This design was run with modified .lib files in place of the original ASAP7 PDK's. Gate delays, capacitances and power were changed (see the excerpt below), so these are not the results of the original ASAP7. The PDK's .lef, .gds and wire RC files are unchanged.

--- src/rtl/fault_detector.sv ---
// Compares an observed word against its golden reference, classifies the mismatch,
// and keeps total/consecutive fault counters with a sticky alarm.
module fault_detector #(
    parameter int DataSize    = 32,
    parameter int SizeFault   = 3,
    parameter int AlarmThresh = 4,
    parameter int CountWidth  = 16
) (
    input  logic                  clk,
    input  logic                  rst,
    input  logic                  inValid,
    input  logic [DataSize-1:0]   goldenIn,
    input  logic [DataSize-1:0]   dataIn,
    input  logic                  clear,
    output logic                  outValid,
    output logic [SizeFault-1:0]  faultType,
    output logic                  faultDetected,
    output logic [CountWidth-1:0] faultCount,
    output logic [CountWidth-1:0] consecCount,
    output logic                  alarm,
    output logic                  ready
);

    typedef enum logic [1:0] {
        WARMUP  = 2'd0,
        MONITOR = 2'd1,
        ALARM   = 2'd2
    } state_t;

    localparam logic [CountWidth-1:0] CountMax    = '1;
    localparam logic [CountWidth-1:0] CountThresh = CountWidth'(AlarmThresh);

    state_t                state_reg, state_next;
    logic                  warm_cnt_reg, warm_cnt_next;
    logic                  out_valid_reg, out_valid_next;
    logic [SizeFault-1:0]  fault_type_reg, fault_type_next;
    logic                  fault_det_reg, fault_det_next;
    logic [CountWidth-1:0] fault_count_reg, fault_count_next;
    logic [CountWidth-1:0] consec_count_reg, consec_count_next;
    logic                  alarm_reg, alarm_next;

    logic [DataSize-1:0]   flip_word;
    logic [DataSize-1:0]   shift_word;
    logic [SizeFault-1:0]  sample_code;

    // Code-1 pattern: the four bits just below the top two forced to one.
    generate
        for (genvar gi = 0; gi < DataSize; gi++) begin : g_flip
            if (gi >= DataSize - 6 && gi <= DataSize - 3) begin : g_forced
                assign flip_word[gi] = 1'b1;
            end else begin : g_pass
                assign flip_word[gi] = goldenIn[gi];
            end
        end
    endgenerate

    assign shift_word = {goldenIn[DataSize-2:0], 1'b0};

    // Equality against X/Z evaluates false, so such words fall through to code 3.
    always_comb begin
        sample_code = SizeFault'(3);
        if (dataIn == goldenIn) begin
            sample_code = SizeFault'(0);
        end else if (dataIn == flip_word) begin
            sample_code = SizeFault'(1);
        end else if (dataIn == shift_word) begin
            sample_code = SizeFault'(2);
        end
    end

    always_comb begin
        state_next        = state_reg;
        warm_cnt_next     = warm_cnt_reg;
        out_valid_next    = 1'b0;
        fault_type_next   = fault_type_reg;
        fault_det_next    = fault_det_reg;
        fault_count_next  = fault_count_reg;
        consec_count_next = consec_count_reg;
        alarm_next        = alarm_reg;

        case (state_reg)
            WARMUP: begin
                warm_cnt_next = 1'b1;
                if (warm_cnt_reg) begin
                    state_next = MONITOR;
                end
            end
            default: begin
                if (clear) begin
                    fault_count_next  = '0;
                    consec_count_next = '0;
                    alarm_next        = 1'b0;
                    state_next        = MONITOR;
                end else if (inValid) begin
                    out_valid_next  = 1'b1;
                    fault_type_next = sample_code;
                    fault_det_next  = (sample_code != '0);
                    if (sample_code != '0) begin
                        if (fault_count_reg != CountMax) begin
                            fault_count_next = fault_count_reg + CountWidth'(1);
                        end
                        if (consec_count_reg != CountMax) begin
                            consec_count_next = consec_count_reg + CountWidth'(1);
                        end
                    end else begin
                        consec_count_next = '0;
                    end
                    if (consec_count_next >= CountThresh) begin
                        alarm_next = 1'b1;
                        state_next = ALARM;
                    end
                end
            end
        endcase
    end

    always_ff @(posedge clk or negedge rst) begin
        if (!rst) begin
            state_reg        <= WARMUP;
            warm_cnt_reg     <= 1'b0;
            out_valid_reg    <= 1'b0;
            fault_type_reg   <= '0;
            fault_det_reg    <= 1'b0;
            fault_count_reg  <= '0;
            consec_count_reg <= '0;
            alarm_reg        <= 1'b0;
        end else begin
            state_reg        <= state_next;
            warm_cnt_reg     <= warm_cnt_next;
            out_valid_reg    <= out_valid_next;
            fault_type_reg   <= fault_type_next;
            fault_det_reg    <= fault_det_next;
            fault_count_reg  <= fault_count_next;
            consec_count_reg <= consec_count_next;
            alarm_reg        <= alarm_next;
        end
    end

    assign ready         = (state_reg != WARMUP);
    assign outValid      = out_valid_reg;
    assign faultType     = fault_type_reg;
    assign faultDetected = fault_det_reg;
    assign faultCount    = fault_count_reg;
    assign consecCount   = consec_count_reg;
    assign alarm         = alarm_reg;

endmodule

--- config.mk ---
export PLATFORM = asap7
export DESIGN_NAME = fault_detector
export DESIGN_NICKNAME = d
export VERILOG_FILES = /design/src/rtl/fault_detector.sv
export SDC_FILE = /design/constraint.sdc
export NUM_CORES = 1
export LEC_CHECK = 0
export ABC_AREA = 1
export ABC_CLOCK_PERIOD_IN_PS = 1160
export BUFFER_PORTS_ARGS = -buffer_cell BUFx4_ASAP7_75t_R
export CAP_MARGIN = 20
export CORE_UTILIZATION = 25
export CORNER = TC
export DETAILED_ROUTE_END_ITERATION = 10
export HOLD_SLACK_MARGIN = 8.0
export SLEW_MARGIN = 20
export SYNTH_ARGS = -nofsm -noshare
export SYNTH_HDL_FRONTEND = slang
export SYNTH_SLANG_ARGS = --single-unit
export TC_NLDM_LIB_FILES = /design/modified/asap7sc7p5t_AO_RVT_TT_nldm_211120.lib /design/modified/asap7sc7p5t_INVBUF_RVT_TT_nldm_220122.lib /design/modified/asap7sc7p5t_OA_RVT_TT_nldm_211120.lib /design/modified/asap7sc7p5t_SIMPLE_RVT_TT_nldm_211120.lib /design/modified/asap7sc7p5t_SEQ_RVT_TT_nldm_220123.lib
--- constraint.sdc ---
# times in ps, capacitances in fF
create_clock -name clk -period 1160 [get_ports clk]
set_clock_uncertainty 10 [all_clocks]
set_input_delay 232 -clock clk [delete_from_list [all_inputs] [get_ports clk]]
set_output_delay 232 -clock clk [all_outputs]
set_load 1 [all_outputs]
--- asap7_excerpts/config.mk ---
# Some lines of asap7/config.mk
# The design's config.mk overrides what is set with ?=.
export DONT_USE_CELLS          = *x1p*_ASAP7* *xp*_ASAP7*
export DONT_USE_CELLS          += SDF* ICG*
export IO_PLACER_H             ?= M4
export IO_PLACER_V             ?= M5
export MIN_ROUTING_LAYER       ?= M2
export MIN_CLK_ROUTING_LAYER   ?= M4
export MAX_ROUTING_LAYER       ?= M7
--- asap7_excerpts/tech.lef ---
# Some lines of asap7/lef/asap7_tech_1x_201209.lef
LAYER M1
  TYPE ROUTING ;
  DIRECTION VERTICAL ;
  PITCH 0.036 ;
  WIDTH 0.018 ;
END M1
LAYER M2
  TYPE ROUTING ;
  DIRECTION HORIZONTAL ;
  WIDTH 0.018 ;
  PITCH 0.045 0.036 ;
END M2
LAYER M3
  TYPE ROUTING ;
  DIRECTION VERTICAL ;
  PITCH 0.036 ;
  WIDTH 0.018 ;
END M3
LAYER M4
  TYPE ROUTING ;
  DIRECTION HORIZONTAL ;
  PITCH 0.048 ;
  WIDTH 0.024 ;
END M4
LAYER M5
  TYPE ROUTING ;
  DIRECTION VERTICAL ;
  PITCH 0.048 ;
  WIDTH 0.024 ;
END M5
LAYER M6
  TYPE ROUTING ;
  DIRECTION HORIZONTAL ;
  PITCH 0.064 ;
  WIDTH 0.032 ;
END M6
LAYER M7
  TYPE ROUTING ;
  DIRECTION VERTICAL ;
  PITCH 0.064 ;
  WIDTH 0.032 ;
  TYPE ROUTING ;
  DIRECTION VERTICAL ;
END M7
# Some lines of asap7/lef/asap7sc7p5t_28_R_1x_220121a.lef
SITE asap7sc7p5t
  CLASS CORE ;
  SIZE 0.054 BY 0.270 ;
END asap7sc7p5t
--- asap7_excerpts/setRC.tcl ---
# Some lines of asap7/setRC.tcl
# Resistance in kohm and capacitance in fF, per um of wire. Final timing uses extracted values instead.
set_layer_rc -layer M2 -resistance 4.62311E-02 -capacitance 1.84542E-01
set_layer_rc -layer M3 -resistance 3.63251E-02 -capacitance 1.53955E-01
set_layer_rc -layer M4 -resistance 2.03083E-02 -capacitance 1.89434E-01
set_layer_rc -layer M5 -resistance 1.93005E-02 -capacitance 1.71593E-01
set_layer_rc -layer M6 -resistance 1.18619E-02 -capacitance 1.76146E-01
set_layer_rc -layer M7 -resistance 1.25311E-02 -capacitance 1.47030E-01
set_wire_rc -signal -resistance 3.23151E-02 -capacitance 1.73323E-01
set_wire_rc -clock -resistance 5.13971E-02 -capacitance 1.44549E-01
--- asap7_excerpts/modified/cells.lib ---
/* modified .lib (not the original values) */
/* An excerpt, not the whole library; the values are the modified ones that the flow read. Cells:
   for some kinds of gate, the type with the most total area after synthesis of run 1. It also
   covers part of the worst setup path after layout of run 1. Delay tables are given for some arcs
   of that path, cut to the rows and columns near its slews and loads. Further tables are examples,
   with their first few index points only. All files have the units and conditions of the first.
   Everything else is left out. */
/* /design/modified/asap7sc7p5t_AO_RVT_TT_nldm_211120.lib (modified) */
library (asap7sc7p5t_AO_RVT_TT_nldm_211120) {
  delay_model : table_lookup;
  capacitive_load_unit (1,ff);
  leakage_power_unit : "1pW";
  time_unit : "1ps";
  voltage_unit : "1V";
  input_threshold_pct_fall : 50;
  input_threshold_pct_rise : 50;
  nom_voltage : 0.7;
  output_threshold_pct_fall : 50;
  output_threshold_pct_rise : 50;
  slew_lower_threshold_pct_fall : 10;
  slew_lower_threshold_pct_rise : 10;
  slew_upper_threshold_pct_fall : 90;
  slew_upper_threshold_pct_rise : 90;
  lu_table_template (delay_template_7x7_x1) {
    variable_1 : input_net_transition;
    variable_2 : total_output_net_capacitance;
  }
  cell (AO32x1_ASAP7_75t_R) {
    area : 0.11664;
    leakage_power () {
      value : 258.117;
    }
    pin (Y) {
      direction : output;
      function : "(A1 * A2 * A3) + (B1 * B2)";
      timing () {
        related_pin : "A1";
        timing_sense : positive_unate;
        timing_type : combinational;
        cell_rise (delay_template_7x7_x1) {
          index_1 ("5, 10, 20");
          index_2 ("0.72, 1.44, 2.88");
          values ( \
            "40.451, 47.1599, 58.9144", \
            "42.815, 49.6221, 61.3722", \
            "48.4235, 55.2124, 66.9619" \
          );
        }
      }
    }
    pin (A1) {
      direction : input;
      capacitance : 0.678239;
      rise_capacitance : 0.67299;
      fall_capacitance : 0.678239;
    }
    pin (A2) {
      direction : input;
      capacitance : 0.562777;
      rise_capacitance : 0.562777;
      fall_capacitance : 0.557796;
    }
    pin (A3) {
      direction : input;
      capacitance : 0.628191;
      rise_capacitance : 0.628191;
      fall_capacitance : 0.622419;
    }
    pin (B1) {
      direction : input;
      capacitance : 0.598119;
      rise_capacitance : 0.598119;
      fall_capacitance : 0.5981;
    }
    pin (B2) {
      direction : input;
      capacitance : 0.54153;
      rise_capacitance : 0.54153;
      fall_capacitance : 0.53389;
    }
  }
}
/* /design/modified/asap7sc7p5t_INVBUF_RVT_TT_nldm_220122.lib (modified) */
library (asap7sc7p5t_INVBUF_RVT_TT_nldm_211120) {
  lu_table_template (delay_template_7x7_x1) {
    variable_1 : input_net_transition;
    variable_2 : total_output_net_capacitance;
  }
  cell (BUFx2_ASAP7_75t_R) {
    area : 0.0729;
    leakage_power () {
      value : 221.01;
    }
    pin (Y) {
      direction : output;
      function : "A";
      timing () {
        related_pin : "A";
        timing_sense : positive_unate;
        timing_type : combinational;
        cell_rise (delay_template_7x7_x1) {
          index_1 ("5, 10, 20");
          index_2 ("1.44, 2.88");
          values ( \
            "26.5656, 31.7668", \
            "29.3542, 34.4461", \
            "34.4219, 39.5483" \
          );
        }
      }
    }
    pin (A) {
      direction : input;
      capacitance : 0.598392;
      rise_capacitance : 0.598392;
      fall_capacitance : 0.598338;
    }
  }
  cell (INVx1_ASAP7_75t_R) {
    area : 0.04374;
    leakage_power () {
      value : 94.6438;
    }
    pin (Y) {
      direction : output;
      function : "!A";
      timing () {
        related_pin : "A";
        timing_sense : negative_unate;
        timing_type : combinational;
        cell_fall (delay_template_7x7_x1) {
          index_1 ("80, 160, 320");
          index_2 ("0.72, 1.44, 2.88");
          values ( \
            "31.0699, 42.455, 59.4219", \
            "40.3081, 55.9176, 79.4142", \
            "51.2072, 72.493, 104.867" \
          );
        }
      }
    }
    pin (A) {
      direction : input;
      capacitance : 0.712917;
      rise_capacitance : 0.712917;
      fall_capacitance : 0.712594;
    }
  }
}
/* /design/modified/asap7sc7p5t_OA_RVT_TT_nldm_211120.lib (modified) */
library (asap7sc7p5t_OA_RVT_TT_nldm_211120) {
  lu_table_template (delay_template_7x7_x1) {
    variable_1 : input_net_transition;
    variable_2 : total_output_net_capacitance;
  }
  power_lut_template (power_template_7x7_x1) {
    variable_1 : input_transition_time;
    variable_2 : total_output_net_capacitance;
  }
  cell (OAI21x1_ASAP7_75t_R) {
    area : 0.11664;
    leakage_power () {
      value : 177.908;
    }
    pin (Y) {
      direction : output;
      function : "(!A1 * !A2) + (!B)";
      timing () {
        related_pin : "A1";
        timing_sense : negative_unate;
        timing_type : combinational;
        cell_rise (delay_template_7x7_x1) {
          index_1 ("10, 20, 40");
          index_2 ("1.44, 2.88, 5.76, 11.52");
          values ( \
            "16.936, 23.4813, 36.3057, 61.9972", \
            "20.7264, 27.2944, 40.1021, 65.6806", \
            "27.0129, 34.8358, 47.9579, 73.3059" \
          );
        }
      }
      internal_power () {
        related_pin : "B";
        when : "(!A1 * A2)";
        rise_power (power_template_7x7_x1) {
          index_1 ("5, 10");
          index_2 ("0.72, 1.44");
          values ( \
            "0.261812, 0.264624", \
            "0.254186, 0.259279" \
          );
        }
      }
    }
    pin (A1) {
      direction : input;
      capacitance : 1.17914;
      rise_capacitance : 1.17914;
      fall_capacitance : 1.16287;
    }
    pin (A2) {
      direction : input;
      capacitance : 1.00965;
      rise_capacitance : 1.00965;
      fall_capacitance : 1.00957;
    }
    pin (B) {
      direction : input;
      capacitance : 1.32573;
      rise_capacitance : 1.32346;
      fall_capacitance : 1.32573;
    }
  }
}
/* /design/modified/asap7sc7p5t_SIMPLE_RVT_TT_nldm_211120.lib (modified) */
library (asap7sc7p5t_SIMPLE_RVT_TT_nldm_211120) {
  lu_table_template (delay_template_7x7_x1) {
    variable_1 : input_net_transition;
    variable_2 : total_output_net_capacitance;
  }
  power_lut_template (power_template_7x7_x1) {
    variable_1 : input_transition_time;
    variable_2 : total_output_net_capacitance;
  }
  cell (AND2x2_ASAP7_75t_R) {
    area : 0.08748;
    leakage_power () {
      value : 217.19;
    }
    pin (Y) {
      direction : output;
      function : "(A * B)";
      timing () {
        related_pin : "A";
        timing_sense : positive_unate;
        timing_type : combinational;
        cell_rise (delay_template_7x7_x1) {
          index_1 ("5, 10, 20");
          index_2 ("1.44, 2.88, 5.76");
          values ( \
            "37.0848, 43.9232, 55.8043", \
            "39.3965, 46.2143, 58.1411", \
            "43.8023, 50.6083, 62.5048" \
          );
        }
      }
    }
    pin (A) {
      direction : input;
      capacitance : 0.608991;
      rise_capacitance : 0.608991;
      fall_capacitance : 0.59233;
    }
    pin (B) {
      direction : input;
      capacitance : 0.663166;
      rise_capacitance : 0.662791;
      fall_capacitance : 0.663166;
    }
  }
  cell (NAND2x1_ASAP7_75t_R) {
    area : 0.08748;
    leakage_power () {
      value : 215.316;
    }
    pin (Y) {
      direction : output;
      function : "(!A) + (!B)";
    }
    pin (A) {
      direction : input;
      capacitance : 0.910968;
      rise_capacitance : 0.910968;
      fall_capacitance : 0.877653;
    }
    pin (B) {
      direction : input;
      capacitance : 0.911105;
      rise_capacitance : 0.909736;
      fall_capacitance : 0.911105;
    }
  }
  cell (NAND2x2_ASAP7_75t_R) {
    area : 0.1458;
    pin (Y) {
      direction : output;
      function : "(!A) + (!B)";
      timing () {
        related_pin : "A";
        timing_sense : negative_unate;
        timing_type : combinational;
        cell_rise (delay_template_7x7_x1) {
          index_1 ("20, 40, 80, 160");
          index_2 ("2.88, 5.76, 11.52");
          values ( \
            "30.6516, 40.2389, 59.1179", \
            "41.4648, 52.6212, 71.6988", \
            "56.8773, 71.9079, 95.6404", \
            "78.6041, 99.0463, 132.07" \
          );
        }
      }
    }
    pin (A) {
      direction : input;
      capacitance : 1.76829;
      rise_capacitance : 1.76829;
      fall_capacitance : 1.69974;
    }
    pin (B) {
      direction : input;
      capacitance : 1.87636;
      rise_capacitance : 1.87509;
      fall_capacitance : 1.87636;
    }
  }
  cell (NAND3x1_ASAP7_75t_R) {
    area : 0.16038;
    pin (Y) {
      direction : output;
      function : "(!A) + (!B) + (!C)";
      timing () {
        related_pin : "A";
        timing_sense : negative_unate;
        timing_type : combinational;
        cell_rise (delay_template_7x7_x1) {
          index_1 ("80, 160");
          index_2 ("5.76, 11.52, 23.04");
          values ( \
            "93.765, 133.084, 206.812", \
            "129.382, 179.878, 257.341" \
          );
        }
      }
    }
    pin (A) {
      direction : input;
      capacitance : 1.19009;
      rise_capacitance : 1.18909;
      fall_capacitance : 1.19009;
    }
    pin (B) {
      direction : input;
      capacitance : 1.1595;
      rise_capacitance : 1.1595;
      fall_capacitance : 1.1106;
    }
    pin (C) {
      direction : input;
      capacitance : 1.11136;
      rise_capacitance : 1.11136;
      fall_capacitance : 1.05783;
    }
  }
  cell (NOR2x1_ASAP7_75t_R) {
    area : 0.08748;
    leakage_power () {
      value : 128.018;
    }
    pin (Y) {
      direction : output;
      function : "(!A * !B)";
      timing () {
        related_pin : "A";
        timing_sense : negative_unate;
        timing_type : combinational;
        cell_fall (delay_template_7x7_x1) {
          index_1 ("40, 80");
          index_2 ("1.44, 2.88, 5.76");
          values ( \
            "26.8277, 34.2393, 46.0972", \
            "35.8784, 46.114, 62.0163" \
          );
        }
      }
    }
    pin (A) {
      direction : input;
      capacitance : 1.29175;
      rise_capacitance : 1.24323;
      fall_capacitance : 1.29175;
    }
    pin (B) {
      direction : input;
      capacitance : 1.31216;
      rise_capacitance : 1.31216;
      fall_capacitance : 1.30898;
    }
  }
  cell (OR3x1_ASAP7_75t_R) {
    area : 0.08748;
    leakage_power () {
      value : 197.573;
    }
    pin (Y) {
      direction : output;
      function : "(A) + (B) + (C)";
      timing () {
        related_pin : "A";
        timing_sense : positive_unate;
        timing_type : combinational;
        cell_rise (delay_template_7x7_x1) {
          index_1 ("5, 10, 20");
          index_2 ("0.72, 1.44");
          values ( \
            "24.2146, 29.7843", \
            "27.2643, 32.8235", \
            "32.4968, 38.0695" \
          );
        }
      }
    }
    pin (A) {
      direction : input;
      capacitance : 0.697981;
      rise_capacitance : 0.697981;
      fall_capacitance : 0.695506;
    }
    pin (B) {
      direction : input;
      capacitance : 0.652613;
      rise_capacitance : 0.639257;
      fall_capacitance : 0.652613;
    }
    pin (C) {
      direction : input;
      capacitance : 0.652951;
      rise_capacitance : 0.638348;
      fall_capacitance : 0.652951;
    }
  }
  cell (TIEHIx1_ASAP7_75t_R) {
    area : 0.04374;
    leakage_power () {
      value : 1.9115;
    }
    pin (H) {
      direction : output;
      function : "1";
    }
  }
  cell (XOR2x2_ASAP7_75t_R) {
    area : 0.16038;
    leakage_power () {
      value : 440.303;
    }
    pin (Y) {
      direction : output;
      function : "(A * !B) + (!A * B)";
      timing () {
        related_pin : "A";
        timing_sense : positive_unate;
        timing_type : combinational;
        when : "!B";
        cell_rise (delay_template_7x7_x1) {
          index_1 ("5, 10");
          index_2 ("1.44, 2.88, 5.76");
          values ( \
            "34.044, 39.8178, 49.713", \
            "35.8269, 41.5966, 51.4917" \
          );
        }
      }
      internal_power () {
        related_pin : "B";
        when : "!A";
        rise_power (power_template_7x7_x1) {
          index_1 ("5, 10");
          index_2 ("1.44, 2.88");
          values ( \
            "0.104971, 0.108254", \
            "0.103486, 0.10695" \
          );
        }
      }
    }
    pin (A) {
      direction : input;
      capacitance : 1.0958;
      rise_capacitance : 0.998585;
      fall_capacitance : 1.0958;
    }
    pin (B) {
      direction : input;
      capacitance : 1.15672;
      rise_capacitance : 1.15672;
      fall_capacitance : 1.14756;
    }
  }
}
/* /design/modified/asap7sc7p5t_SEQ_RVT_TT_nldm_220123.lib (modified) */
library (asap7sc7p5t_SEQ_RVT_TT_nldm_220123) {
  lu_table_template (delay_template_7x7) {
    variable_1 : input_net_transition;
    variable_2 : total_output_net_capacitance;
  }
  power_lut_template (passive_power_template_7x1) {
    variable_1 : input_transition_time;
  }
  cell (DFFASRHQNx1_ASAP7_75t_R) {
    area : 0.37908;
    leakage_power () {
      value : 378.007;
    }
    pin (QN) {
      direction : output;
      function : "IQN";
      timing () {
        related_pin : "CLK";
        timing_sense : non_unate;
        timing_type : rising_edge;
        cell_rise (delay_template_7x7) {
          index_1 ("40, 80, 160");
          index_2 ("1.44, 2.88");
          values ( \
            "72.502, 81.7214", \
            "81.0367, 90.2561", \
            "92.6301, 101.849" \
          );
        }
      }
    }
    pin (CLK) {
      direction : input;
      capacitance : 0.620285;
      rise_capacitance : 0.620285;
      fall_capacitance : 0.617869;
      internal_power () {
        when : "(!D * !RESETN * !SETN * !QN)";
        rise_power (passive_power_template_7x1) {
          index_1 ("5, 10, 20");
          values ( \
            "0.245653, 0.242979, 0.23849" \
          );
        }
      }
    }
    pin (D) {
      direction : input;
      capacitance : 0.75265;
      rise_capacitance : 0.75265;
      fall_capacitance : 0.748732;
    }
    pin (RESETN) {
      direction : input;
      capacitance : 0.991319;
      rise_capacitance : 0.991319;
      fall_capacitance : 0.988014;
    }
    pin (SETN) {
      direction : input;
      capacitance : 1.44646;
      rise_capacitance : 1.4435;
      fall_capacitance : 1.44646;
    }
    ff (IQN,IQNN) {
      clear : "!SETN";
      clocked_on : "CLK";
      next_state : "!D";
      preset : "!RESETN";
    }
  }
}
# results with the modified .lib
== The excerpt's cells in the synthesized netlist of run 1 ==
{| class="wikitable"
|+ Instances and area
! library cell !! count !! area (um2)
|-
| DFFASRHQNx1 || 40 || 15.163
|-
| XOR2x2 || 59 || 9.462
|-
| OAI21x1 || 51 || 5.949
|-
| NOR2x1 || 67 || 5.861
|-
| NAND2x1 || 31 || 2.712
|-
| INVx1 || 47 || 2.056
|-
| AO32x1 || 14 || 1.633
|-
| AND2x2 || 12 || 1.050
|-
| OR3x1 || 10 || 0.875
|-
| NAND3x1 || 5 || 0.802
|-
| BUFx2 || 8 || 0.583
|-
| NAND2x2 || 4 || 0.583
|-
| TIEHIx1 || 1 || 0.044
|-
| types not in the excerpt (21) || 67 || 8.486
|-
| total || 416 || 55.258
|}

== Slew, load and delay along the final worst setup path of run 1 ==
Loads are pin plus wire capacitance. Wire resistance can move a delay away from a plain table lookup.

* Path type: flip-flop to flip-flop
* Clock arrival at the launching flip-flop: 93.4 ps

{| class="wikitable"
|+ Arcs
! library cell !! pins !! edges !! wire delay to the input (ps) !! slew at the input (ps) !! fanout !! load (fF) !! cell delay (ps) !! output arrival (ps)
|-
| DFFASRHQNx1 || CLK->QN || rise->rise || 0.0 || 40.8 || 3 || 2.88 || 81.8 || 175.2
|-
| NOR2x1 || A->Y || rise->fall || 0.2 || 42.8 || 4 || 5.34 || 45.2 || 220.5
|-
| NAND2x2 || A->Y || fall->rise || 0.6 || 57.6 || 5 || 7.32 || 66.5 || 287.6
|-
| NOR2x2 || A->Y || rise->fall || 1.0 || 79.7 || 11 || 14.32 || 66.6 || 355.3
|-
| NAND3x1 || A->Y || fall->rise || 2.6 || 84.3 || 11 || 14.70 || 154.8 || 512.7
|-
| INVx1 || A->Y || rise->fall || 2.2 || 242.0 || 3 || 1.94 || 74.1 || 589.0
|-
| OA22x2 || B1->Y || fall->fall || 0.0 || 97.6 || 2 || 1.93 || 53.4 || 642.5
|-
| NOR2x1 || A->Y || fall->rise || 0.1 || 18.2 || 1 || 1.11 || 18.0 || 660.5
|-
| NAND2x1 || A->Y || rise->fall || 0.1 || 19.6 || 2 || 1.97 || 24.0 || 684.6
|-
| OAI21x1 || A1->Y || fall->rise || 0.2 || 30.4 || 3 || 3.64 || 34.5 || 719.2
|-
| OA21x2 || B->Y || rise->rise || 0.3 || 48.1 || 1 || 0.84 || 33.3 || 752.9
|}

* Arrival time: 752.9 ps
* Data required time: 1,231.9 ps
* Path slack: 478.9 ps

# results with the modified .lib
==> results.sh, run 1 <==
export IMPL_yosys_cell_count_top_type="NOR2x1"
export IMPL_fin_tns_setup_ps=0
export IMPL_drv_slew=0
export IMPL_r2r_end="state_reg[0]$_DFFE_PN0P_"
export IMPL_wire_per_inst_um=1.81
export IMPL_layout_drive_gt1_share=0.402
export IMPL_clk_latency_ps=95
export IMPL_die_h_um=16.9
export IMPL_cts_sinks=40
export IMPL_dpl_worst_slack_ps=400
export IMPL_cts_root_buf="BUFx4"
export IMPL_start_kind="flip-flop"
export IMPL_period_needed_ps=681
export IMPL_critPathRequiredTime_ps=1232
export IMPL_finalNetCount=623
export IMPL_fmax_mhz=1470
export IMPL_cts_tree="done"
export IMPL_synthCells=416
export IMPL_core_um2=216
export IMPL_worstSetupPathType="flip-flop to flip-flop"
export IMPL_clk_pin_slew_worst_paths_ps=41
export IMPL_drc=0
export IMPL_run_status="finished clean"
export IMPL_initial_core_util=0.256
export IMPL_htree_num_levels=2
export IMPL_finalCritPeriodShare=0.587
export IMPL_worstHoldEndpoint="alarm$_DFFE_PN0P_"
export IMPL_via_per_inst=6.00
export IMPL_synth_avg_cell_area_um2=0.133
export IMPL_track_usage=0.0529
export IMPL_hold_viol_final=0
export IMPL_portBuffers=105
export IMPL_grt_max_degree=41
export IMPL_fp_row_count=54
export IMPL_cp_end_kind="flip-flop"
export IMPL_leakagePower_nw=91.9
export IMPL_dieWidth_um=16.9
export IMPL_r2r_start="consecCount[0]$_DFFE_PN0P_"
export IMPL_async_flop_share=1.00
export IMPL_io_pins=107
export IMPL_min_path_type="flip-flop to flip-flop"
export IMPL_synth_common_cells="67 x NOR2x1, 59 x XOR2x2, 51 x OAI21x1, 47 x INVx1, 40 x DFFASRHQNx1"
export IMPL_synth_seq_area_share=0.274
export IMPL_ir_drop_mv=0.455
export IMPL_min_from="alarm$_DFFE_PN0P_"
export IMPL_r2r_worst_path_cells=10
export IMPL_ctsHoldBuffers=0
export IMPL_gp_congestion=0.566
export IMPL_ys_ff_latch=40
export IMPL_postCtsSetupRepairBufs=0
export IMPL_dr_total_vias=3977
export IMPL_numCtsBuffers=5
export IMPL_ys_top_cells_by_area="DFFASRHQNx1 27%, XOR2x2 17%, OAI21x1 11%"
export IMPL_diodes=0
export IMPL_first_pass_iters=4
export IMPL_synth_top_cell_area_share=0.274
export IMPL_syn2layout_area_growth_pct=27.1
export IMPL_grt_pass1_wl_mm=1.97
export IMPL_path_max_fanout=11
export IMPL_postCtsResizedCells=0
export IMPL_arrival_ps=753
export IMPL_worstMarginPinSlew_ps=242
export IMPL_relSlewSlack=0.244
export IMPL_hold_depth=1
export IMPL_cpMostUsedCell="NOR2x1"
export IMPL_yosysUniqueCellTypes=34
export IMPL_finalSetupViolations=0
export IMPL_grt_ovfl_total=0
export IMPL_setup_slack_ps=479
export IMPL_ant_nets=0
export IMPL_fp_dieArea_um2=284
export IMPL_clock_path_buffers=2
export IMPL_netlist_area_um2=55.3
export IMPL_drt_total_wl_mm=1.20
export IMPL_grt_pass1_vias=3973
export IMPL_r2r_setup_slack_ps=479
export IMPL_drtIter0Drc=57
export IMPL_synth_ff_type="DFFASRHQNx1"
export IMPL_ys_warnings_count=1
export IMPL_drv_cap=0
export IMPL_cellPowerDensity_nw_per_um2=1310
export IMPL_rsz0062_at_grt="false"
export IMPL_yosysTopAreaCell="DFFASRHQNx1"
export IMPL_worst_path_largest_cell_delay_ps=155
export IMPL_path_cells="NOR2x1 -> NAND2x2 -> NOR2x2 -> NAND3x1 -> INVx1 -> OA22x2 -> NOR2x1 -> NAND2x1 -> OAI21x1 -> OA21x2"
export IMPL_hpwl_um=994
export IMPL_slowest_stage="NAND3x1"
-- layer usage --
layer / track usage / vias to the layer above / routed length (µm)
M1: - / 1584 / -
M5: 0.0115 / 0 / 32
M3: 0.103 / 236 / 572
M4: 0.0290 / 40 / 147
M2: 0.115 / 2117 / 450
M7: 0 / - / 0
M6: 0 / 0 / 0
-- worst max path at each step --
stage | start | end | cells past startpoint | slack [ps]
2_1_floorplan | dataIn[17] | consecCount[7]$_DFFE_PN0P_ | 9 | 490
6_report | consecCount[0]$_DFFE_PN0P_ | state_reg[0]$_DFFE_PN0P_ | 10 | 479
5_1_grt | consecCount[0]$_DFFE_PN0P_ | state_reg[0]$_DFFE_PN0P_ | 10 | 445
3_5_place_dp | goldenIn[0] | consecCount[10]$_DFFE_PN0P_ | 9 | 400
3_3_place_gp | goldenIn[0] | consecCount[10]$_DFFE_PN0P_ | 9 | 401
4_1_cts | consecCount[0]$_DFFE_PN0P_ | state_reg[0]$_DFFE_PN0P_ | 10 | 477
-- cells by family (layout without fill, tap and decap cells) --
group,count (synthesis),in the layout,share of synthesized area
other cells,2,41,0.00158
flops,40,40,0.274
buf+inv,67,167,0.0704
simple gates,148,148,0.265
xor+xnor,66,66,0.192
compound gates,93,93,0.197
-- cells in the final DEF (no fill, tap or decap), types with 10 or more instances in the layout --
cell type,instances
DFFASRHQNx1,40
NAND2x1,31
OR3x1,10
AO32x1,14
INVx1,46
XOR2x2,59
AND2x2,12
TIEHIx1,40
NOR2x1,67
BUFx4,111
OAI21x1,51
-- report_power, final --
| part | total (mW) | switching [mW] | internal (mW) |
|---|---|---|---|
| Combinational | 0.0397 | 0.0253 | 0.0143 |
| Sequential | 0.0309 | 0.00344 | 0.0275 |
| Clock | 0.0215 | 0.0165 | 0.00495 |
| Total | 0.0921 | 0.0453 | 0.0467 |
-- critical path, delay by kind of cell, from the launching register on --
kind | cells | cell delay (ps)
buf+inv | 1 | 74
flops | 1 | 82
simple gates | 6 | 375
compound gates | 3 | 121
-- through the flow --
stage,power [mW],hold WS (ps),utilization,std cells,instance area [µm²]
CTS,0.0934,53.6,0.326,663,70.2
detailed placement,0.0720,55.4,0.322,656,69.6
floorplan,0.0591,52.7,-,455,57.0
global placement,0.0716,55.3,0.322,656,69.6
global route,0.0972,55.4,0.326,663,70.2
finish,0.0921,52.6,0.326,663,70.2
-- cell type report --
| type | instances | area, µm² |
|---|---|---|
| clock buffer | 6 | 0.612 |
| tie | 41 | 1.79 |
| fill | 995 | 145 |
| tap | 108 | 3.15 |
| timing repair buffer | 107 | 10.9 |
| sequential | 40 | 15.2 |
| clock inverter | 1 | 0.0729 |
| inverter | 53 | 2.45 |
| multi-input combinational | 307 | 36.1 |
Note: power is estimated with default switching activity, not from simulation.
==> run 2, diff against run 1 <==
--- a/config.mk
+++ b/config.mk
@@ -6,7 +6,7 @@
 export NUM_CORES = 1
 export LEC_CHECK = 0
 export ABC_AREA = 1
-export ABC_CLOCK_PERIOD_IN_PS = 1160
+export ABC_CLOCK_PERIOD_IN_PS = 697
 export BUFFER_PORTS_ARGS = -buffer_cell BUFx4_ASAP7_75t_R
 export CAP_MARGIN = 20
 export CORE_UTILIZATION = 25
==> constraint.sdc (replaced) <==
# times in ps, capacitances in fF
create_clock -name clk -period 697 [get_ports clk]
set_clock_uncertainty 10 [all_clocks]
set_input_delay 139.4 -clock clk [delete_from_list [all_inputs] [get_ports clk]]
set_output_delay 139.4 -clock clk [all_outputs]
set_load 1 [all_outputs]
# results with the modified .lib
==> results.sh, run 2 (synthesis gave the netlist of run 1 again) <==
export IMPL_relSlewSlack=0.248
export IMPL_nFillCells=977
export IMPL_portBuffers=105
export IMPL_track_usage=0.0530
export IMPL_rsz0062_at_grt="false"
export IMPL_r2r_end="state_reg[0]$_DFFE_PN0P_"
export IMPL_wl_m3_um=583
export IMPL_cts_sinks=40
export IMPL_numCtsBuffers=5
export IMPL_first_pass_iters=4
export IMPL_ant_nets=0
export IMPL_hpwl_mm=1.01
export IMPL_hold_depth=1
export IMPL_diodes=0
export IMPL_slowest_stage="DFFASRHQNx1"
export IMPL_period_needed_ps=595
export IMPL_core_um2=216
export IMPL_drt_total_wl_mm=1.23
export IMPL_m2_length_um=453
export IMPL_grt_max_degree=41
export IMPL_cellPowerDensity_nw_per_um2=2150
export IMPL_wire_per_inst_um=1.85
export IMPL_startpoint="consecCount[0]$_DFFE_PN0P_"
export IMPL_r2r_setup_slack_ps=102
export IMPL_cts_root_buf="BUFx4"
export IMPL_ctsHoldBuffers=0
export IMPL_final_cell_mix="110 x BUFx4, 67 x NOR2x1, 59 x XOR2x2"
export IMPL_drv_slew=0
export IMPL_regArea_um2=15.2
export IMPL_clk_latency_ps=98
export IMPL_postCtsResizedCells=0
export IMPL_grt_pass1_vias=4096
export IMPL_mostFrequentLayoutCell="BUFx4"
export IMPL_r2r_start="consecCount[0]$_DFFE_PN0P_"
export IMPL_drv_cap=0
export IMPL_multiInputGateArea_um2=36.1
export IMPL_drtIter0Drc=74
export IMPL_start_kind="flip-flop"
export IMPL_clk_pin_slew_worst_paths_ps=40
export IMPL_leakagePower_nw=92.8
export IMPL_ir_drop_mv=0.818
export IMPL_path_cells="NOR2x1 -> NAND2x2 -> NOR2x2 -> NAND3x1 -> BUFx3 -> INVx1 -> OA22x2 -> NOR2x1 -> NAND2x1 -> OAI21x1 -> OA21x2"
export IMPL_arrival_ps=670
export IMPL_htree_num_levels=2
export IMPL_cts_tree="done"
export IMPL_cpMostUsedCell="NOR2x1"
export IMPL_initial_core_util=0.256
export IMPL_grt_ovfl_total=0
export IMPL_worst_path_largest_cell_delay_ps=82
export IMPL_via_per_inst=5.99
export IMPL_finalNetCount=627
export IMPL_cp_end_kind="flip-flop"
export IMPL_fp_dieArea_um2=284
export IMPL_dieWidth_um=16.9
export IMPL_drc=0
export IMPL_fp_row_count=54
export IMPL_power_total_uw=151
export IMPL_run_status="finished clean"
export IMPL_layout_drive_gt1_share=0.404
export IMPL_finalSetupViolations=0
export IMPL_min_from="faultType[1]$_DFFE_PN0P_"
export IMPL_io_pins=107
export IMPL_worstMarginPinSlew_ps=241
export IMPL_fmax_mhz=1680
export IMPL_path_max_fanout=11
export IMPL_finalCritPeriodShare=0.854
export IMPL_worstHoldEndpoint="faultType[1]$_DFFE_PN0P_"
export IMPL_postCtsSetupRepairBufs=0
export IMPL_grt_pass1_wl_mm=1.94
export IMPL_die_h_um=16.9
export IMPL_syn2layout_area_growth_pct=27.4
export IMPL_gp_congestion=0.587
export IMPL_clock_path_buffers=2
export IMPL_hold_viol_final=0
export IMPL_dr_total_vias=3983
export IMPL_fin_tns_setup_ps=0
export IMPL_min_path_type="flip-flop to flip-flop"
export IMPL_m4WireLength_um=146
export IMPL_critPathRequiredTime_ps=772
export IMPL_r2r_worst_path_cells=11
export IMPL_worstSetupPathType="flip-flop to flip-flop"
[run 2: cell types whose count changed in the layout (fill, tap and decap cells not counted)]
cell   change
BUFx4      -1
INVx3      -1
BUFx3      +4
[run 2: how the worst max path moves through the flow]
stage | endpoint | slack, ps
global placement | consecCount[6]$_DFFE_PN0P_ | 98
finish | state_reg[0]$_DFFE_PN0P_ | 102
CTS | state_reg[0]$_DFFE_PN0P_ | 101
detailed placement | consecCount[11]$_DFFE_PN0P_ | 92
global route | state_reg[0]$_DFFE_PN0P_ | 73
floorplan | consecCount[7]$_DFFE_PN0P_ | 120
[run 2: area by class of cell]
type	count	share of cell area
inverter	53	0.0348
sequential	40	0.215
tap	108	0.0447
tie	41	0.0255
clock buffer	5	0.00725
multi-input combinational	307	0.513
timing repair buffer	111	0.160
[run 2: through the flow]
step / worst slack, ps / instances / hold WS [ps] / utilization / cell area (µm²)
after CTS: 101 / 665 / 55.6 / 0.326 / 70.4
final: 102 / 665 / 55.3 / 0.326 / 70.4
after floorplan: 120 / 455 / 52.7 / - / 57.0
after global routing: 73.5 / 665 / 58.4 / 0.326 / 70.4
after detailed placement: 92.0 / 660 / 57.1 / 0.324 / 69.9
after global placement: 98.1 / 660 / 56.2 / 0.324 / 69.9
[run 2: worst max-delay path: cells and delay by family, from the launching register on]
kind	cells	cell delay (ps)
flip-flops	1	82
AO/OA/AOI/OAI	3	111
AND/OR/NAND/NOR	6	262
buffers and inverters	2	114
[run 2: where the power goes]
part	total [mW]	internal (mW)	switching (mW)	leakage, nW
Combinational	0.0663	0.0238	0.0425	83.9
Clock	0.0335	0.00667	0.0268	0.967
Sequential	0.0515	0.0457	0.00575	7.88
[run 2: layer usage]
| layer | track usage | part of all wire |
|---|---|---|
| M6 | 0 | 0 |
| M4 | 0.0290 | 0.12 |
| M2 | 0.107 | 0.37 |
| M5 | 0.0166 | 0.035 |
| M7 | 0 | 0 |
| M3 | 0.106 | 0.48 |
==> run 3, diff against run 2 <==
--- a/config.mk
+++ b/config.mk
@@ -5,7 +5,6 @@
 export SDC_FILE = /design/constraint.sdc
 export NUM_CORES = 1
 export LEC_CHECK = 0
-export ABC_AREA = 1
 export ABC_CLOCK_PERIOD_IN_PS = 697
 export BUFFER_PORTS_ARGS = -buffer_cell BUFx4_ASAP7_75t_R
 export CAP_MARGIN = 20
# results with the modified .lib
==> results.sh, run 3 <==
export IMPL_clk_pin_slew_worst_paths_ps=45
export IMPL_synth_xor_area_frac=0.188
export IMPL_dp_cells=612
export IMPL_initial_core_util=0.255
export IMPL_cts_tree="done"
export IMPL_async_flop_share=1.00
export IMPL_via_per_inst=6.47
export IMPL_post_dp_cell_area_um2=64.6
export IMPL_yosysTopAreaCell="DFFASRHQNx1"
export IMPL_arrival_ps=738
export IMPL_leakagePower_nw=93.3
export IMPL_path_buf_inv=0
export IMPL_yosysUniqueCellTypes=39
export IMPL_synth_seq_area_share=0.312
export IMPL_drv_slew=0
export IMPL_nFillCells=904
export IMPL_synth_ff_type="DFFASRHQNx1"
export IMPL_core_um2=191
export IMPL_synth_compound_area_frac=0.224
export IMPL_ir_drop_mv=0.658
export IMPL_power_switching_uw=66.6
export IMPL_grt_ovfl_total=0
export IMPL_worstSetupPathType="flip-flop to flip-flop"
export IMPL_layout_drive_gt1_share=0.468
export IMPL_finalSetupViolations=0
export IMPL_relSlewSlack=0.381
export IMPL_hpwl_mm=1.08
export IMPL_synth_avg_cell_area_um2=0.135
export IMPL_ys_top_cells_by_area="DFFASRHQNx1 31%, XOR2x2 17%, OR4x1 5.2%"
export IMPL_grt_pass1_vias=3888
export IMPL_p_seq_frac=0.337
export IMPL_yosys_cell_count_top_type="INVx1"
export IMPL_cpMostUsedCell="OR4x2"
export IMPL_synth_adder_area_share=0
export IMPL_path_delay_family="simple AND/OR/NAND/NOR gates"
export IMPL_ys_warnings_count=1
export IMPL_m4WireLength_um=171
export IMPL_cts_root_buf="BUFx4"
export IMPL_m2_length_um=454
export IMPL_finalCritPeriodShare=0.960
export IMPL_start_kind="flip-flop"
export IMPL_fp_row_count=51
export IMPL_wl_m3_um=619
export IMPL_setup_slack_ps=28.1
export IMPL_ant_nets=0
export IMPL_grt_pass1_wl_mm=1.99
export IMPL_netSwitchingFraction=0.480
export IMPL_drt_total_wl_mm=1.27
export IMPL_internal_power_uw=71.9
export IMPL_path_cells="OR4x2 -> OR5x1 -> OR4x2 -> NOR3x2 -> OR3x2 -> AND3x1 -> AO21x2"
export IMPL_synth_common_cells="58 x INVx1, 52 x XOR2x2, 40 x DFFASRHQNx1, 25 x OR4x1, 15 x AO21x1"
export IMPL_gp_congestion=0.563
export IMPL_die_h_um=15.9
export IMPL_first_pass_iters=4
export IMPL_fmax_mhz=1490
export IMPL_synth_comb_area_leader="compound AO/OA/AOI/OAI gates"
export IMPL_worst_path_largest_cell_delay_ps=118
export IMPL_wire_per_inst_um=2.06
export IMPL_cts_sinks=40
export IMPL_drtIter0Drc=79
export IMPL_path_max_fanout=14
export IMPL_io_pins=107
export IMPL_slowest_stage="OR4x2"
export IMPL_portBuffers=105
export IMPL_hold_viol_final=0
export IMPL_clockPowerShare=0.262
export IMPL_fp_dieArea_um2=254
export IMPL_synth_simple_area_share=0.204
export IMPL_critPathRequiredTime_ps=766
export IMPL_track_usage=0.0621
export IMPL_clock_path_buffers=2
export IMPL_dr_total_vias=4005
export IMPL_diodes=0
export IMPL_mostFrequentLayoutCell="BUFx4"
export IMPL_numCtsBuffers=5
export IMPL_drc=0
export IMPL_p_comb_frac=0.400
export IMPL_postCtsResizedCells=0
export IMPL_clk_latency_ps=96
export IMPL_grt_max_degree=41
export IMPL_dieWidth_um=15.9
export IMPL_htree_num_levels=2
export IMPL_cp_end_kind="flip-flop"
export IMPL_period_needed_ps=669
export IMPL_finalNetCount=585
export IMPL_min_path_type="flip-flop to flip-flop"
export IMPL_synthCells=360
export IMPL_worstMarginPinSlew_ps=198
export IMPL_postCtsSetupRepairBufs=0
export IMPL_run_status="finished clean"
export IMPL_synth_top_cell_area_share=0.312
export IMPL_rsz0062_at_grt="false"
export IMPL_ctsHoldBuffers=0
export IMPL_syn2layout_area_growth_pct=34.3
export IMPL_dpl_worst_slack_ps=-32.8
export IMPL_ys_ff_latch=40
export IMPL_netlist_area_um2=48.6
export IMPL_cellPowerDensity_nw_per_um2=2120
export IMPL_final_cell_mix="110 x BUFx4, 58 x INVx1, 52 x XOR2x2"
export IMPL_drv_cap=0
export IMPL_fin_area_um2=65.3
export IMPL_layout_cells_non_filler=619
## run 3: cell types whose count changed in the layout (fill, tap and decap cells not counted), moves of 7 or more
cell / before / now
OA22x2: 7 / 0
AO21x1: 5 / 15
XOR2x2: 59 / 52
OR2x2: 0 / 8
OR5x1: 1 / 9
BUFx3: 6 / 17
AO21x2: 0 / 10
OR4x1: 4 / 25
OA211x2: 0 / 11
NAND2x1: 31 / 8
NOR2x1: 67 / 12
INVx1: 46 / 58
OAI21x1: 51 / 10
## run 3: worst paths after layout
kind / start / endpoint / slack (ps) / cells after the start
worst max-delay path: faultCount[1]$_DFFE_PN0P_ / faultCount[0]$_DFFE_PN0P_ / 28 / 7
worst min-delay path: warm_cnt_reg$_DFFE_PN0P_ / warm_cnt_reg$_DFFE_PN0P_ / 62 / 1
worst max register to register: faultCount[1]$_DFFE_PN0P_ / faultCount[0]$_DFFE_PN0P_ / 28 / 7
worst min register to register: warm_cnt_reg$_DFFE_PN0P_ / warm_cnt_reg$_DFFE_PN0P_ / 62 / 1
max in group asynchronous: rst / consecCount[5]$_DFFE_PN0P_ / 551 / 1
min in group asynchronous: rst / faultCount[10]$_DFFE_PN0P_ / 70 / 1
## run 3: area by class of cell
type / instances / area (µm²) / area share
repair buffers: 122 / 12.2 / 0.187
well taps: 102 / 2.97 / 0.0455
clock buffers: 5 / 0.510 / 0.00781
inverters: 58 / 2.54 / 0.0388
multi-input cells: 249 / 30.0 / 0.459
clock inverters: 2 / 0.175 / 0.00268
tie cells: 41 / 1.79 / 0.0274
flip-flops and latches: 40 / 15.2 / 0.232
## run 3: worst reg2reg max path, stage delays in order, from the launching register on
cell	delay, ps
DFFASRHQNx1	90
OR4x2	96
OR5x1	102
OR4x2	119
NOR3x2	34
OR3x2	85
AND3x1	77
AO21x2	41
## run 3: logic make-up after synthesis
family / count (synthesis)
XOR/XNOR: 57
flip-flops: 40
AND/OR/NAND/NOR: 99
AO/OA/AOI/OAI: 93
buffers and inverters: 69
other: 2
## run 3: power groups by stage
stage	clock (mW)	combinational, mW	sequential, mW
final	0.0363	0.0555	0.0468
after global placement	0	0.0555	0.0484
after CTS	0.0383	0.0561	0.0468
after floorplan	0	0.0347	0.0483
after detailed placement	0	0.0559	0.0484
after global routing	0.0397	0.0590	0.0471
## run 3: layer usage
metal  vias up  track usage  part of all wire
M5           0       0.0110             0.022
M4          40       0.0391              0.13
M1        1546            -                 -
M6           0            0                 0
M2        2183        0.124              0.36
M3         236        0.128              0.49
M7           -            0                 0
## run 3: per-stage QoR
stage	hold slack (ps)	utilization	total power [mW]	setup TNS [ps]
6_report	62.1	0.342	0.139	0
3_5_place_dp	63.4	0.338	0.104	-230
5_1_grt	63.2	0.342	0.146	0
2_1_floorplan	59.8	-	0.0830	0
4_1_cts	62.5	0.342	0.141	0
3_3_place_gp	62.8	0.338	0.104	-209
